### src/rtl/hci_package.sv
// hci_package
//   Shared interconnect definitions: default widths for the bank starvation
//   controller and the interconnect control struct whose invert_prio and
//   low_prio_max_stall fields feed invert_prio_i / max_stall_i at integration.
`timescale 1ns/1ps
package hci_package;

  localparam int unsigned HCI_STALL_W = 8;
  localparam int unsigned HCI_STAT_W  = 32;

  typedef struct packed {
    logic [1:0]             arb_policy;
    logic                   invert_prio;
    logic [HCI_STALL_W-1:0] low_prio_max_stall;
  } hci_interconnect_ctrl_t;

endpackage

### src/rtl/hci_bank_starvation_ctrl_if.sv
// hci_bank_starvation_ctrl_if
//   Per-bank request/grant bundle between the two initiator classes, the
//   memory and the starvation controller.
//   master : drives req_high_i, req_low_i, gnt_mem_i; observes the rest
//   slave  : the controller; produces mem_req_o, sel_low_o, gnt_high_o, gnt_low_o
`timescale 1ns/1ps
interface hci_bank_starvation_ctrl_if #(
  parameter int unsigned N_MEM = 16
);
  logic [N_MEM-1:0] req_high_i;
  logic [N_MEM-1:0] req_low_i;
  logic [N_MEM-1:0] gnt_mem_i;
  logic [N_MEM-1:0] mem_req_o;
  logic [N_MEM-1:0] sel_low_o;
  logic [N_MEM-1:0] gnt_high_o;
  logic [N_MEM-1:0] gnt_low_o;

  modport master (
    output req_high_i, req_low_i, gnt_mem_i,
    input  mem_req_o, sel_low_o, gnt_high_o, gnt_low_o
  );

  modport slave (
    input  req_high_i, req_low_i, gnt_mem_i,
    output mem_req_o, sel_low_o, gnt_high_o, gnt_low_o
  );
endinterface

### src/rtl/hci_bank_starvation_cell.sv
// hci_bank_starvation_cell
//   One bank: combinational high/low arbitration plus the stall counter that
//   temporarily flips priority toward the default loser.
//   Ports: clk_i, rst_ni, flush_i (zero the counter), invert_prio_i,
//          max_stall_i, req_high_i, req_low_i, gnt_mem_i ->
//          mem_req_o, sel_low_o, gnt_high_o, gnt_low_o
`timescale 1ns/1ps
module hci_bank_starvation_cell
  import hci_package::*;
#(
  parameter int unsigned STALL_W = HCI_STALL_W
) (
  input  logic               clk_i,
  input  logic               rst_ni,
  input  logic               flush_i,
  input  logic               invert_prio_i,
  input  logic [STALL_W-1:0] max_stall_i,
  input  logic               req_high_i,
  input  logic               req_low_i,
  input  logic               gnt_mem_i,
  output logic               mem_req_o,
  output logic               sel_low_o,
  output logic               gnt_high_o,
  output logic               gnt_low_o
);

  logic [STALL_W-1:0] r_cnt;
  logic [STALL_W-1:0] w_cnt_next;
  logic               w_starve;
  logic               w_prio_low;
  logic               w_win_low;
  logic               w_win_high;
  logic               w_loser_req;
  logic               w_loser_gnt;

  // A max_stall of zero turns protection off entirely.
  assign w_starve   = (max_stall_i != '0) && (r_cnt >= max_stall_i);
  assign w_prio_low = invert_prio_i ^ w_starve;

  assign w_win_low  = req_low_i && (!req_high_i || w_prio_low);
  assign w_win_high = req_high_i && !w_win_low;

  assign mem_req_o  = req_high_i | req_low_i;
  assign sel_low_o  = w_win_low;
  assign gnt_high_o = w_win_high && gnt_mem_i;
  assign gnt_low_o  = w_win_low && gnt_mem_i;

  // The counter tracks the default loser only; a memory stall counts too.
  assign w_loser_req = invert_prio_i ? req_high_i : req_low_i;
  assign w_loser_gnt = invert_prio_i ? gnt_high_o : gnt_low_o;

  always_comb begin
    w_cnt_next = '0;
    if (flush_i) begin
      w_cnt_next = '0;
    end else if (w_loser_req && !w_loser_gnt) begin
      w_cnt_next = (&r_cnt) ? r_cnt : r_cnt + STALL_W'(1);
    end
  end

  always_ff @(posedge clk_i or negedge rst_ni) begin
    if (!rst_ni) begin
      r_cnt <= '0;
    end else begin
      r_cnt <= w_cnt_next;
    end
  end

endmodule

### src/rtl/hci_bank_starvation_ctrl.sv
// hci_bank_starvation_ctrl
//   Per-bank arbitration between the log-interconnect ("high") and HWPE
//   ("low") classes with per-bank starvation protection.
//   Ports: clk_i, rst_ni, clear_i, invert_prio_i, max_stall_i,
//          bus_if (slave modport: per-bank requests, memory grants, outputs),
//          stall_high_o / stall_low_o (cumulative stall bank-cycles).
//   Optional feature macro: HCI_BANK_STARVATION_STATS_EN enables the two
//   saturating statistics counters; without it the outputs are tied to 0.
`timescale 1ns/1ps
module hci_bank_starvation_ctrl
  import hci_package::*;
#(
  parameter int unsigned N_MEM   = 16,
  parameter int unsigned STALL_W = HCI_STALL_W,
  parameter int unsigned STAT_W  = HCI_STAT_W
) (
  input  logic                      clk_i,
  input  logic                      rst_ni,
  input  logic                      clear_i,
  input  logic                      invert_prio_i,
  input  logic [STALL_W-1:0]        max_stall_i,
  hci_bank_starvation_ctrl_if.slave bus_if,
  output logic [STAT_W-1:0]         stall_high_o,
  output logic [STAT_W-1:0]         stall_low_o
);

  logic             r_invert_prio;
  logic             w_flush;
  logic [N_MEM-1:0] w_gnt_high;
  logic [N_MEM-1:0] w_gnt_low;

  // A priority flip invalidates every count: they measured the other class.
  assign w_flush = clear_i | (invert_prio_i ^ r_invert_prio);

  always_ff @(posedge clk_i or negedge rst_ni) begin
    if (!rst_ni) begin
      r_invert_prio <= 1'b0;
    end else if (clear_i) begin
      r_invert_prio <= 1'b0;
    end else begin
      r_invert_prio <= invert_prio_i;
    end
  end

  for (genvar b = 0; b < N_MEM; b++) begin : g_bank
    hci_bank_starvation_cell #(
      .STALL_W (STALL_W)
    ) u_cell (
      .clk_i         (clk_i),
      .rst_ni        (rst_ni),
      .flush_i       (w_flush),
      .invert_prio_i (invert_prio_i),
      .max_stall_i   (max_stall_i),
      .req_high_i    (bus_if.req_high_i[b]),
      .req_low_i     (bus_if.req_low_i[b]),
      .gnt_mem_i     (bus_if.gnt_mem_i[b]),
      .mem_req_o     (bus_if.mem_req_o[b]),
      .sel_low_o     (bus_if.sel_low_o[b]),
      .gnt_high_o    (w_gnt_high[b]),
      .gnt_low_o     (w_gnt_low[b])
    );
  end

  assign bus_if.gnt_high_o = w_gnt_high;
  assign bus_if.gnt_low_o  = w_gnt_low;

`ifdef HCI_BANK_STARVATION_STATS_EN
  logic [STAT_W-1:0] r_stall_high;
  logic [STAT_W-1:0] r_stall_low;
  logic [STAT_W-1:0] w_pop_high;
  logic [STAT_W-1:0] w_pop_low;
  logic [STAT_W:0]   w_sum_high;
  logic [STAT_W:0]   w_sum_low;

  always_comb begin
    w_pop_high = '0;
    w_pop_low  = '0;
    for (int b = 0; b < N_MEM; b++) begin
      w_pop_high = w_pop_high + STAT_W'(bus_if.req_high_i[b] & ~w_gnt_high[b]);
      w_pop_low  = w_pop_low  + STAT_W'(bus_if.req_low_i[b]  & ~w_gnt_low[b]);
    end
  end

  // One extra bit catches the carry so the counters stick at all-ones.
  assign w_sum_high = {1'b0, r_stall_high} + {1'b0, w_pop_high};
  assign w_sum_low  = {1'b0, r_stall_low}  + {1'b0, w_pop_low};

  always_ff @(posedge clk_i or negedge rst_ni) begin
    if (!rst_ni) begin
      r_stall_high <= '0;
      r_stall_low  <= '0;
    end else if (clear_i) begin
      r_stall_high <= '0;
      r_stall_low  <= '0;
    end else begin
      r_stall_high <= w_sum_high[STAT_W] ? '1 : w_sum_high[STAT_W-1:0];
      r_stall_low  <= w_sum_low[STAT_W]  ? '1 : w_sum_low[STAT_W-1:0];
    end
  end

  assign stall_high_o = r_stall_high;
  assign stall_low_o  = r_stall_low;
`else
  assign stall_high_o = '0;
  assign stall_low_o  = '0;
`endif

endmodule

### src/flat_wrapper.sv
// flat-port wrapper written by rule: the top's interface ports become plain ports
module hci_bank_starvation_ctrl_flat import hci_package::*;
#(
  parameter int unsigned N_MEM   = 16,
  parameter int unsigned STALL_W = HCI_STALL_W,
  parameter int unsigned STAT_W  = HCI_STAT_W
)
  (clk_i, rst_ni, clear_i, invert_prio_i, max_stall_i, stall_high_o, stall_low_o, bus_if_req_high_i, bus_if_req_low_i, bus_if_gnt_mem_i, bus_if_mem_req_o, bus_if_sel_low_o, bus_if_gnt_high_o, bus_if_gnt_low_o);
  hci_bank_starvation_ctrl_if #(.N_MEM(N_MEM)) bus_if_i ();
  input  logic clk_i;
  input  logic rst_ni;
  input  logic clear_i;
  input  logic invert_prio_i;
  input  logic [STALL_W-1:0] max_stall_i;
  output logic [STAT_W-1:0] stall_high_o;
  output logic [STAT_W-1:0] stall_low_o;
  input wire logic [$bits(bus_if_i.req_high_i)-1:0] bus_if_req_high_i;
  input wire logic [$bits(bus_if_i.req_low_i)-1:0] bus_if_req_low_i;
  input wire logic [$bits(bus_if_i.gnt_mem_i)-1:0] bus_if_gnt_mem_i;
  output wire logic [$bits(bus_if_i.mem_req_o)-1:0] bus_if_mem_req_o;
  output wire logic [$bits(bus_if_i.sel_low_o)-1:0] bus_if_sel_low_o;
  output wire logic [$bits(bus_if_i.gnt_high_o)-1:0] bus_if_gnt_high_o;
  output wire logic [$bits(bus_if_i.gnt_low_o)-1:0] bus_if_gnt_low_o;
  assign bus_if_i.req_high_i = bus_if_req_high_i;
  assign bus_if_i.req_low_i = bus_if_req_low_i;
  assign bus_if_i.gnt_mem_i = bus_if_gnt_mem_i;
  assign bus_if_mem_req_o = bus_if_i.mem_req_o;
  assign bus_if_sel_low_o = bus_if_i.sel_low_o;
  assign bus_if_gnt_high_o = bus_if_i.gnt_high_o;
  assign bus_if_gnt_low_o = bus_if_i.gnt_low_o;
  hci_bank_starvation_ctrl #(.N_MEM(N_MEM), .STALL_W(STALL_W), .STAT_W(STAT_W)) u_core (.clk_i(clk_i), .rst_ni(rst_ni), .clear_i(clear_i), .invert_prio_i(invert_prio_i), .max_stall_i(max_stall_i), .bus_if(bus_if_i), .stall_high_o(stall_high_o), .stall_low_o(stall_low_o));
endmodule
### config.mk
export PLATFORM = asap7
export DESIGN_NAME = hci_bank_starvation_ctrl_flat
export DESIGN_NICKNAME = d
export VERILOG_FILES = /design/src/rtl/hci_package.sv /design/src/rtl/hci_bank_starvation_ctrl_if.sv /design/src/rtl/hci_bank_starvation_cell.sv /design/src/rtl/hci_bank_starvation_ctrl.sv /design/src/flat_wrapper.sv
export SDC_FILE = /design/constraint.sdc
export NUM_CORES = 1
export LEC_CHECK = 0
export BUFFER_PORTS_ARGS = -buffer_cell BUFx4_ASAP7_75t_R
export CAP_MARGIN = 5
export CORE_ASPECT_RATIO = 0.6
export CORE_UTILIZATION = 44
export CORNER = TC
export DETAILED_ROUTE_END_ITERATION = 7
export PLACE_DENSITY = 0.7
export SYNTH_ARGS = -nofsm -noshare
export SYNTH_HDL_FRONTEND = slang
export SYNTH_SLANG_ARGS = --single-unit
### constraint.sdc
# times in ps, capacitances in fF
create_clock -name clk_i -period 645 [get_ports clk_i]
set_clock_uncertainty 10 [all_clocks]
set_input_delay 0 -clock clk_i [delete_from_list [all_inputs] [get_ports clk_i]]
set_output_delay 0 -clock clk_i [all_outputs]
set_load 0.5 [all_outputs]
=== Word-level counts from Yosys, hierarchy flattened ===
Cells that the tools add are included.
W data, S select, Z words.

* Flip-flop bits (word level): 129
* Input port bits: 60
* Output and inout bits: 128
* Logic and storage cells: 357

* $add $sub $neg: 16
* $lt $le $gt $ge: 16
* Equality and inequality tests: 16
* Muxes and demuxes: 81
* Bitwise logic cells: 34
* Reduce and logical (&&, ||, !) cells: 177

{| class="wikitable"
|+ Operators with widths
! kind !! number
|-
| $mux W8 || 48
|-
| $add A8 B1 Y8 const B || 16
|-
| $ge A8 B8 Y1 || 16
|-
| $reduce_and A8 Y1 || 16
|-
| $logic_and A1 B1 Y1 || 96
|-
| $logic_not A1 Y1 || 48
|-
| $ne A3 B2 Y1 const B || 15
|-
| $mux W1 || 33
|-
| $or A1 B1 Y1 || 17
|-
| $xor A1 B1 Y1 || 17
|-
| $logic_or A1 B1 Y1 || 16
|-
| $reduce_bool A8 Y1 || 1
|-
| $ne A3 B3 Y1 const B || 1
|}

=== Logic depth before layout (Yosys ltp) ===
Gate-level depths: netlist of run 1.

* Depth after elaboration: 13
* Depth in mapped cells: 9
* Depth with buffers taken out: 5

=== Cells and area by module ===
From an unflattened synthesis of run 1, not the netlist that was laid out.

* Cell total of the unflattened synthesis: 1287
* Area total of the unflattened synthesis: 168.180 um2

{| class="wikitable"
|+ Modules (own cells, without submodules)
! module !! times used !! cells an instance !! area each (um2)
|-
| hci_bank_starvation_cell || 16 || 76 || 10.162
|-
| hci_bank_starvation_ctrl || 1 || 71 || 5.584
|}

=== Worst setup path before layout of run 1 ===
OpenSTA, ideal clock, no wires.

* Path type: reg-to-reg
* Start: register u_core.g_bank[12].u_cell.r_cnt[2]
* End: register u_core.g_bank[12].u_cell.r_cnt[4]
* Setup time: 18.9 ps
* Arrival time: 267.6 ps
* Data required time: 616.1 ps
* Path slack: 348.4 ps
* Stages on the path, launching flop included: 6
* Buffers on the path: 0
* Path through: DFFASRHQNx1 OR5x1 OR4x1 AND5x1 XNOR2x2 OA21x2

* Cells in the longest elaborated chain, start to end: 13
* Elaborated cells on any way between the ends: 18
* Those cells by class: add/sub: 1; order compare: 1; eq/ne: 1; mux: 4; bitwise: 1; reduce/logical: 10

{| class="wikitable"
|+ Ends and longest elaborated chain
! element !! RTL line !! source
|-
| start, declared || hci_bank_starvation_cell.sv:27 || <nowiki>logic [STALL_W-1:0] r_cnt;</nowiki>
|-
| start signal, assigned || hci_bank_starvation_cell.sv:65 || <nowiki>r_cnt <= w_cnt_next;</nowiki>
|-
| $ge A8 B8 Y1 || hci_bank_starvation_cell.sv:37 || <nowiki>assign w_starve = (max_stall_i != '0) && (r_cnt >= max_stall_i);</nowiki>
|-
| $logic_and A1 B1 Y1 || hci_bank_starvation_cell.sv:37 ||
|-
| $xor A1 B1 Y1 || hci_bank_starvation_cell.sv:38 || <nowiki>assign w_prio_low = invert_prio_i ^ w_starve;</nowiki>
|-
| $logic_or A1 B1 Y1 || hci_bank_starvation_cell.sv:40 || <nowiki>assign w_win_low = req_low_i && (!req_high_i || w_prio_low);</nowiki>
|-
| $logic_and A1 B1 Y1 || hci_bank_starvation_cell.sv:40 ||
|-
| $logic_not A1 Y1 || hci_bank_starvation_cell.sv:41 || <nowiki>assign w_win_high = req_high_i && !w_win_low;</nowiki>
|-
| $logic_and A1 B1 Y1 || hci_bank_starvation_cell.sv:41 ||
|-
| $logic_and A1 B1 Y1 || hci_bank_starvation_cell.sv:45 || <nowiki>assign gnt_high_o = w_win_high && gnt_mem_i;</nowiki>
|-
| $mux W1 || hci_bank_starvation_cell.sv:50 || <nowiki>assign w_loser_gnt = invert_prio_i ? gnt_high_o : gnt_low_o;</nowiki>
|-
| $logic_not A1 Y1 || hci_bank_starvation_cell.sv:56 || <nowiki>end else if (w_loser_req && !w_loser_gnt) begin</nowiki>
|-
| $logic_and A1 B1 Y1 || hci_bank_starvation_cell.sv:56 ||
|-
| $mux W8 || hci_bank_starvation_cell.sv:56 ||
|-
| $mux W8 || hci_bank_starvation_cell.sv:54 || <nowiki>if (flush_i) begin</nowiki>
|}

Parallel ways exist; a longest one is shown, timed or not. The select of a mux whose other input is x is not followed.
A chain may end at the register's enable or synchronous reset.

=== Worst setup path after layout of run 1 ===
* Start: input port max_stall_i[6]
* End: output port bus_if_gnt_high_o[14]

* Cells in the longest elaborated chain, start to end: 8
* Elaborated cells on any way between the ends: 9
* Those cells by class: order compare: 1; bitwise: 1; reduce/logical: 7

{| class="wikitable"
|+ Ends and longest elaborated chain
! element !! RTL line !! source
|-
| start, declared || flat_wrapper.sv:14 || <nowiki>input logic [STALL_W-1:0] max_stall_i;</nowiki>
|-
| $ge A8 B8 Y1 or $reduce_bool A8 Y1 (tied branches) || hci_bank_starvation_cell.sv:37 ||
|-
| $logic_and A1 B1 Y1 * || hci_bank_starvation_cell.sv:37 ||
|-
| $xor A1 B1 Y1 * || hci_bank_starvation_cell.sv:38 ||
|-
| $logic_or A1 B1 Y1 * || hci_bank_starvation_cell.sv:40 ||
|-
| $logic_and A1 B1 Y1 * || hci_bank_starvation_cell.sv:40 ||
|-
| $logic_not A1 Y1 * || hci_bank_starvation_cell.sv:41 ||
|-
| $logic_and A1 B1 Y1 * || hci_bank_starvation_cell.sv:41 ||
|-
| $logic_and A1 B1 Y1 * || hci_bank_starvation_cell.sv:45 ||
|-
| end, declared || flat_wrapper.sv:22 || <nowiki>output wire logic [$bits(bus_if_i.gnt_high_o)-1:0] bus_if_gnt_high_o;</nowiki>
|}

Mark *: on every way between the ends. The rest lies on a longest branch, timed or not.

==> run summary, run 1 <==
M4 GRT Util: 2.58%
WHS: 3.93 ps
Dpl ws: 238 ps
Critical path startpoint category: primary input
Share of power burned in registers: 23.1%
Die height: 17.2 um
Sw Ratio: 31.3%
VDD IR-drop max: 2.92 mV
Sum Neg Setup Slack: 0 ps
Compound-gate portion of the synthesized area: 28.6%
Critical path's most frequent cell: BUFx4
I/O pin count: 188
Library cells used by synthesis: 46
Gpl congestion: 0.585
Worst path cell trace: BUFx4 -> OR4x1 -> NOR2x2 -> NOR2x1 -> AO221x1 -> OA31x2 -> BUFx4
Worst path required time: 635 ps
Antenna Cells: 0
Postcts setup bufs: 0
Cell Pwr Density: 3070 nW/um2
Crit Path Max Fanout: 42
M2 usage: 24.0%
Vias/cell: 7.89
Mapped Area: 170 um2
Cell family with most CP delay: simple AND/OR/NAND/NOR gates
Sequential area share after synthesis: 28.8%
First-pass GRT wire length: 6010 um
DRC viols: 0
TritonRoute pass-1 iters: 4
Total grt overflow: 0
Placed Cells incl. Taps: 1,565
Grt M3 use: 18.4%
Share of cells above drive strength 1: 43.2%
Synth Warn #: 1
Setup ws final: 234 ps
Final HPWL DP: 2700 um
Main flop type after synthesis: DFFASRHQNx1
WL/cell: 2.28 um
Routed Antenna Nets: 0
Critical path's largest stage delay: 81 ps
Layout fillers: 1,922
Inserted Clock Buffers: 17
Avg Inst Size Synth: 0.131 um2
Clock power frac: 56.8%
Post-Synthesis Cells: 1,297
Gate power share: 20.1%
Iter 0 DRT Violations: 393
Crit. End Element: primary output
Post-synthesis xor/xnor area fraction: 6.09%
Synth async-reset ratio: 100%
Fmax: 2430 MHz
GR peak layer: M2
Hold Path Class: primary input to register
Pins Over Slew Limit: 0
Leak: 0.154 uW
Critical path type: primary input to primary output
CP bufs+invs: 2
Clock Pin Slew Worst Setup and Hold Paths: 13 ps
Clock Tree Root: BUFx8
Die W: 27.4 um
Adder-cell share of the synthesized area: 0.772%
Synth-to-Final Area Change: 14.1%
Nets: 1,588
CTS H-Tree Depth: 4
Max clock buf depth: 2
Total track usage: 9.74%
Fin cells: 1,682
Num rows: 56
Die area: 471 um2
Final worst-path cycle share: 63.8%
Floorplan core area: 383 um2
Slowest cell on crit path: OR4x1
MaxCap Viol Count: 0
CTS tree: built
Status: finished clean
Initial Utilization: 44.4%
Int Pwr: 409 uW
Vias in the first global route: 11.8k
Post-layout minimum cycle time: 411 ps
Port bufs: 123
Worst-Margin Slew: 263 ps
Seq cells post-synth: 129
Largest family of logic cells by synthesized area: compound AO/OA/AOI/OAI gates
Critical path arrival: 401 ps
CTS sink cnt: 129
Unrepaired setup endpoints after global routing: false
Final Hold Fails: 0
Slew headroom: 17.9%
Via count: 13.3k
Pin count of the biggest net entering global routing: 76
P_sw: 186 uW
Setup-failing EPs final: 0
Post-synthesis simple-gate area fraction: 24.7%
Post-Route WL: 3840 um
Latest clock arrival within the worst-skew pair: 80 ps
==> routing by layer <==
metal  share of wire, %  routed length (um)  up-vias
M3                   47                1800      945
M4                   11                 440      204
M7                    0                   0        -
M2                   38                1440     7341
M1                    -                   -     4789
M5                  4.1                 157        0
M6                    0                   0        0
==> metrics by stage <==
| stage | power (uW) | util, % | cell area, um2 |
|---|---|---|---|
| 5_1_grt | 613 | 50.6 | 194 |
| 4_1_cts | 597 | 50.6 | 194 |
| 3_5_place_dp | 251 | 47.1 | 180 |
| 2_1_floorplan | 228 | - | 178 |
| 3_3_place_gp | 250 | 47.1 | 180 |
| 6_report | 595 | 50.6 | 194 |
==> worst paths after layout <==
check / startpoint / to / slack (ps) / cells after the start
worst max register to register: u_core.r_invert_prio / u_core.g_bank[7].u_cell.r_cnt[3] / 298 / 7
min in group asynchronous: rst_ni / u_core.g_bank[5].u_cell.r_cnt[1] / 14 / 7
max in group asynchronous: rst_ni / u_core.g_bank[4].u_cell.r_cnt[1] / 511 / 7
worst min register to register: u_core.g_bank[9].u_cell.r_cnt[0] / u_core.g_bank[9].u_cell.r_cnt[4] / 71 / 2
worst max-delay path: max_stall_i[6] / bus_if_gnt_high_o[14] / 234 / 7
worst min-delay path: bus_if_gnt_mem_i[11] / u_core.g_bank[11].u_cell.r_cnt[4] / 4 / 5
==> layout by cell type (no fill, tap or decap), types with 6 or more instances in the layout <==
master / n
XOR2x2: 14
OAI22x1: 13
NOR3x1: 24
OA31x2: 17
MAJx2: 10
AOI21x1: 9
AND2x2: 67
NOR2x1: 24
OA221x2: 8
AO221x1: 9
OA211x2: 49
DFFASRHQNx1: 129
AOI221x1: 14
OA21x2: 107
OA222x2: 14
BUFx4: 123
OR3x2: 6
XNOR2x1: 17
OR5x1: 18
AND3x1: 41
BUFx2: 84
OR4x1: 16
OA22x2: 26
OAI21x1: 39
AOI211x1: 7
XNOR2x2: 32
TIEHIx1: 129
AND4x1: 12
OR2x2: 64
OR3x1: 85
AOI22x1: 6
BUFx16f: 16
AO22x1: 25
INVx1: 86
AO21x1: 27
TIELOx1: 64
NAND2x1: 76
==> registers in the layout, summed over array words and instances, names as in the netlist <==
name / flops
u_core.r_invert_prio: 1
u_core.g_bank.u_cell.r_cnt: 128
==> cells in the mapped netlist (32+ instances only) <==
library cell / n / area share [%]
BUFx2: 171 / 7.3
DFFASRHQNx1: 129 / 29
OA21x2: 107 / 6.4
INVx1: 86 / 2.2
OR3x1: 85 / 4.4
NAND2x1: 76 / 3.9
AND2x2: 67 / 3.4
OR2x2: 64 / 3.3
OA211x2: 49 / 3.4
AND3x1: 41 / 2.1
OAI21x1: 39 / 2.7
XNOR2x2: 32 / 3.0
==> worst min-delay path: cells and delay by family <==
kind                   cells  cell delay, ps
buffers and inverters      3              53
AND/OR/NAND/NOR            1              23
AO/OA/AOI/OAI              1              30
==> what timing repair did <==
action / CTS / global route
hold buffers: 84 / 1
endpoints found under the hold margin: 192 / 6
setup endpoints to repair: 0 / 0
==> power by group through the flow <==
| stage | logic [uW] | registers (uW) | clock network (uW) |
|---|---|---|---|
| CTS | 119 | 137 | 341 |
| detailed placement | 111 | 140 | 0 |
| global route | 126 | 138 | 349 |
| floorplan | 88.7 | 140 | 0 |
| finish | 120 | 137 | 338 |
| global placement | 110 | 140 | 0 |
==> cell type report <==
| class | instances | area, um2 | area share [%] |
|---|---|---|---|
| multi-input combinational | 890 | 102 | 52.7 |
| sequential | 129 | 48.9 | 25.2 |
| timing repair buffer | 210 | 19.0 | 9.82 |
| tie | 193 | 8.44 | 4.36 |
| clock buffer | 23 | 6.50 | 3.35 |
| tap | 141 | 4.11 | 2.12 |
| inverter | 87 | 3.82 | 1.97 |
| clock inverter | 9 | 0.802 | 0.414 |
==> cell families (layout without fill, tap and decap cells) <==
kind of cell               Yosys count  after routing
DFF                                129            129
and+or+nand+nor                    443            443
adders and majority gates           10             10
buffers and inverters              276            329
other                                2            193
xor gates and xnor gates            63             63
AOI/OAI and AO/OA                  374            374
No activity file was read; power rests on OpenSTA's default activity.
==> run 2: changes to the inputs <==
clock period = 380 ps   (was 645 ps; I/O delays follow)
==> run summary, run 2 (same netlist as run 1, synthesis figures left out) <==
Critical path type: register to primary output
Unrepaired setup endpoints after global routing: false
VDD IR-drop max: 3.94 mV (+35%)
CTS sink cnt: 129 (unchanged)
Sw Ratio: 32.3% (+1.0 points)
Inserted Clock Buffers: 17 (unchanged)
Floorplan core area: 383 um2 (unchanged)
Int Pwr: 671 uW (+64%)
Crit Path Max Fanout: 6 (-86%)
TritonRoute pass-1 iters: 4 (unchanged)
Total grt overflow: 0 (unchanged)
Post-layout minimum cycle time: 368 ps
CP bufs+invs: 1 (-1)
Pin count of the biggest net entering global routing: 57 (-25%)
Final worst-path cycle share: 96.8%
Final Hold Fails: 0 (unchanged)
Worst R2R Setup Slack: 52 ps (-246 ps)
Post-Route WL: 3810 um (-0.73%)
CTS tree: built
Worst path required time: 370 ps (-265 ps)
Share of power burned in registers: 23.5% (+0.4 points)
Cell Pwr Density: 5070 nW/um2 (+65%)
WL/cell: 2.24 um (-2.1%)
Slew headroom: 50.3% (+32 points)
CTS H-Tree Depth: 4 (unchanged)
Port bufs: 123 (unchanged)
Clock Pin Slew Worst Setup and Hold Paths: 14 ps (about the same)
Nets: 1,611 (+1.4%)
Iter 0 DRT Violations: 336 (-15%)
Final HPWL DP: 2750 um (+2.0%)
Gate power share: 20.8% (+0.7 points)
Setup-failing EPs final: 0 (unchanged)
Slowest cell on crit path: DFFASRHQNx1
Highest Signal Layer: M5
WHS: 3.93 ps (+0.000290 ps)
Die height: 17.2 um (unchanged)
Vias in the first global route: 11.9k (+1.0%)
Die area: 471 um2 (unchanged)
Largest registers: u_core.g_bank.u_cell.r_cnt (128), u_core.r_invert_prio (1)
Most frequent cells in the layout: 129 x DFFASRHQNx1, 129 x TIEHIx1, 123 x BUFx4
Fmax: 2720 MHz
Cell family with most CP delay: compound AO/OA/AOI/OAI gates
Max reg flops: 128 (unchanged)
DR WL M4: 365 um (-17%)
Total track usage: 9.55% (-0.19 points)
First-pass GRT wire length: 5920 um (-1.5%)
Critical path arrival: 358 ps (-43 ps)
P_sw: 321 uW (+72%)
Critical path startpoint category: register
Clock Tree Root: BUFx8
Die W: 27.4 um (unchanged)
Routed Antenna Nets: 0 (unchanged)
Num rows: 56 (unchanged)
Leak: 0.158 uW (+2.8%)
Share of cells above drive strength 1: 44.0% (+0.84 points)
Clock power frac: 55.8% (-1.0 points)
Synth-to-Final Area Change: 15.3%
Critical path's largest stage delay: 79 ps (-2 ps)
Status: finished clean
Gpl congestion: 0.586 (about the same)
MaxCap Viol Count: 0 (unchanged)
Initial Utilization: 44.4% (unchanged)
Tot Pwr: 992 uW (+67%)
Placed Cells incl. Taps: 1,581 (+1.0%)
Sum Neg Setup Slack: 0 ps (unchanged)
Biggest register: u_core.g_bank.u_cell.r_cnt
Pins Over Slew Limit: 0 (unchanged)
Vias/cell: 7.72 (-2.2%)
Max clock buf depth: 2 (unchanged)
Fin cells: 1,705 (+1.4%)
I/O pin count: 188 (unchanged)
Final core occ: 51.1% (+0.53 points)
Worst path cell trace: OA211x2 -> OA22x2 -> MAJx2 -> OA21x2 -> OA31x2 -> BUFx4
Hold Path Class: primary input to register
Latest clock arrival within the worst-skew pair: 81 ps (about the same)
DR WL M3: 1820 um (+1.0%)
Crit. End Element: primary output
Antenna Cells: 0 (unchanged)
Worst-Margin Slew: 159 ps (-104 ps)
DRC viols: 0 (unchanged)
M2 wire length: 1480 um (+2.1%)
Via count: 13.2k (-0.84%)
[run 2: through the flow]
| step | instance area, um2 | setup WS, ps |
|---|---|---|
| 2_1_floorplan | 178 | 83.4 |
| 3_3_place_gp | 182 | 64.3 |
| 3_5_place_dp | 182 | 60.6 |
| 4_1_cts | 195 | 1.61 |
| 5_1_grt | 196 | 0.502 |
| 6_report | 196 | 12.0 |
[run 2: worst min-delay path: cells and delay by family]
family	cells	cell delay (ps)
AOI/OAI and AO/OA	1	31
and+or+nand+nor	1	24
buffers and inverters	3	54
[run 2: area by class of cell]
| type | instances | area, um2 |
|---|---|---|
| Clock buffer | 21 | 6.04 |
| Clock inverter | 11 | 0.948 |
| Fill cell | 1943 | 187 |
| Inverter | 87 | 3.82 |
| Multi-Input combinational cell | 890 | 102 |
| Sequential cell | 129 | 48.9 |
| Tap cell | 141 | 4.11 |
| Tie cell | 193 | 8.44 |
| Timing Repair Buffer | 233 | 21.4 |
[run 2: final timing paths]
path	cells after the start	from	end
min in group asynchronous	6	rst_ni	u_core.g_bank[0].u_cell.r_cnt[5]
hold reg to reg	2	u_core.g_bank[13].u_cell.r_cnt[7]	u_core.g_bank[13].u_cell.r_cnt[7]
setup reg to reg	7	u_core.r_invert_prio	u_core.g_bank[9].u_cell.r_cnt[4]
max in group asynchronous	6	rst_ni	u_core.g_bank[2].u_cell.r_cnt[5]
setup / recovery	6	u_core.g_bank[10].u_cell.r_cnt[0]	bus_if_gnt_high_o[10]
hold / removal	5	bus_if_gnt_mem_i[4]	u_core.g_bank[4].u_cell.r_cnt[7]
[run 2: power groups by stage]
stage / Combinational, uW / Clock (uW) / Sequential, uW
2_1_floorplan: 151 / 0 / 237
3_3_place_gp: 190 / 0 / 238
3_5_place_dp: 192 / 0 / 238
4_1_cts: 205 / 556 / 233
5_1_grt: 217 / 572 / 233
6_report: 206 / 553 / 233
[run 2: metal layers]
layer  global-route usage (%)  vias to the layer above
M1                          -                     4843
M2                       23.3                     7279
M3                       18.4                      836
M4                       2.36                      210
M5                       2.69                        0
M6                          0                        0
M7                          0                        -
[run 2: what timing repair did]
| action | CTS | global route |
|---|---|---|
| hold buffers | 78 | 0 |
| endpoints found under the hold margin | 174 | 0 |
| setup buffers | 0 | 14 |
| endpoints found under the setup margin | 0 | 10 |
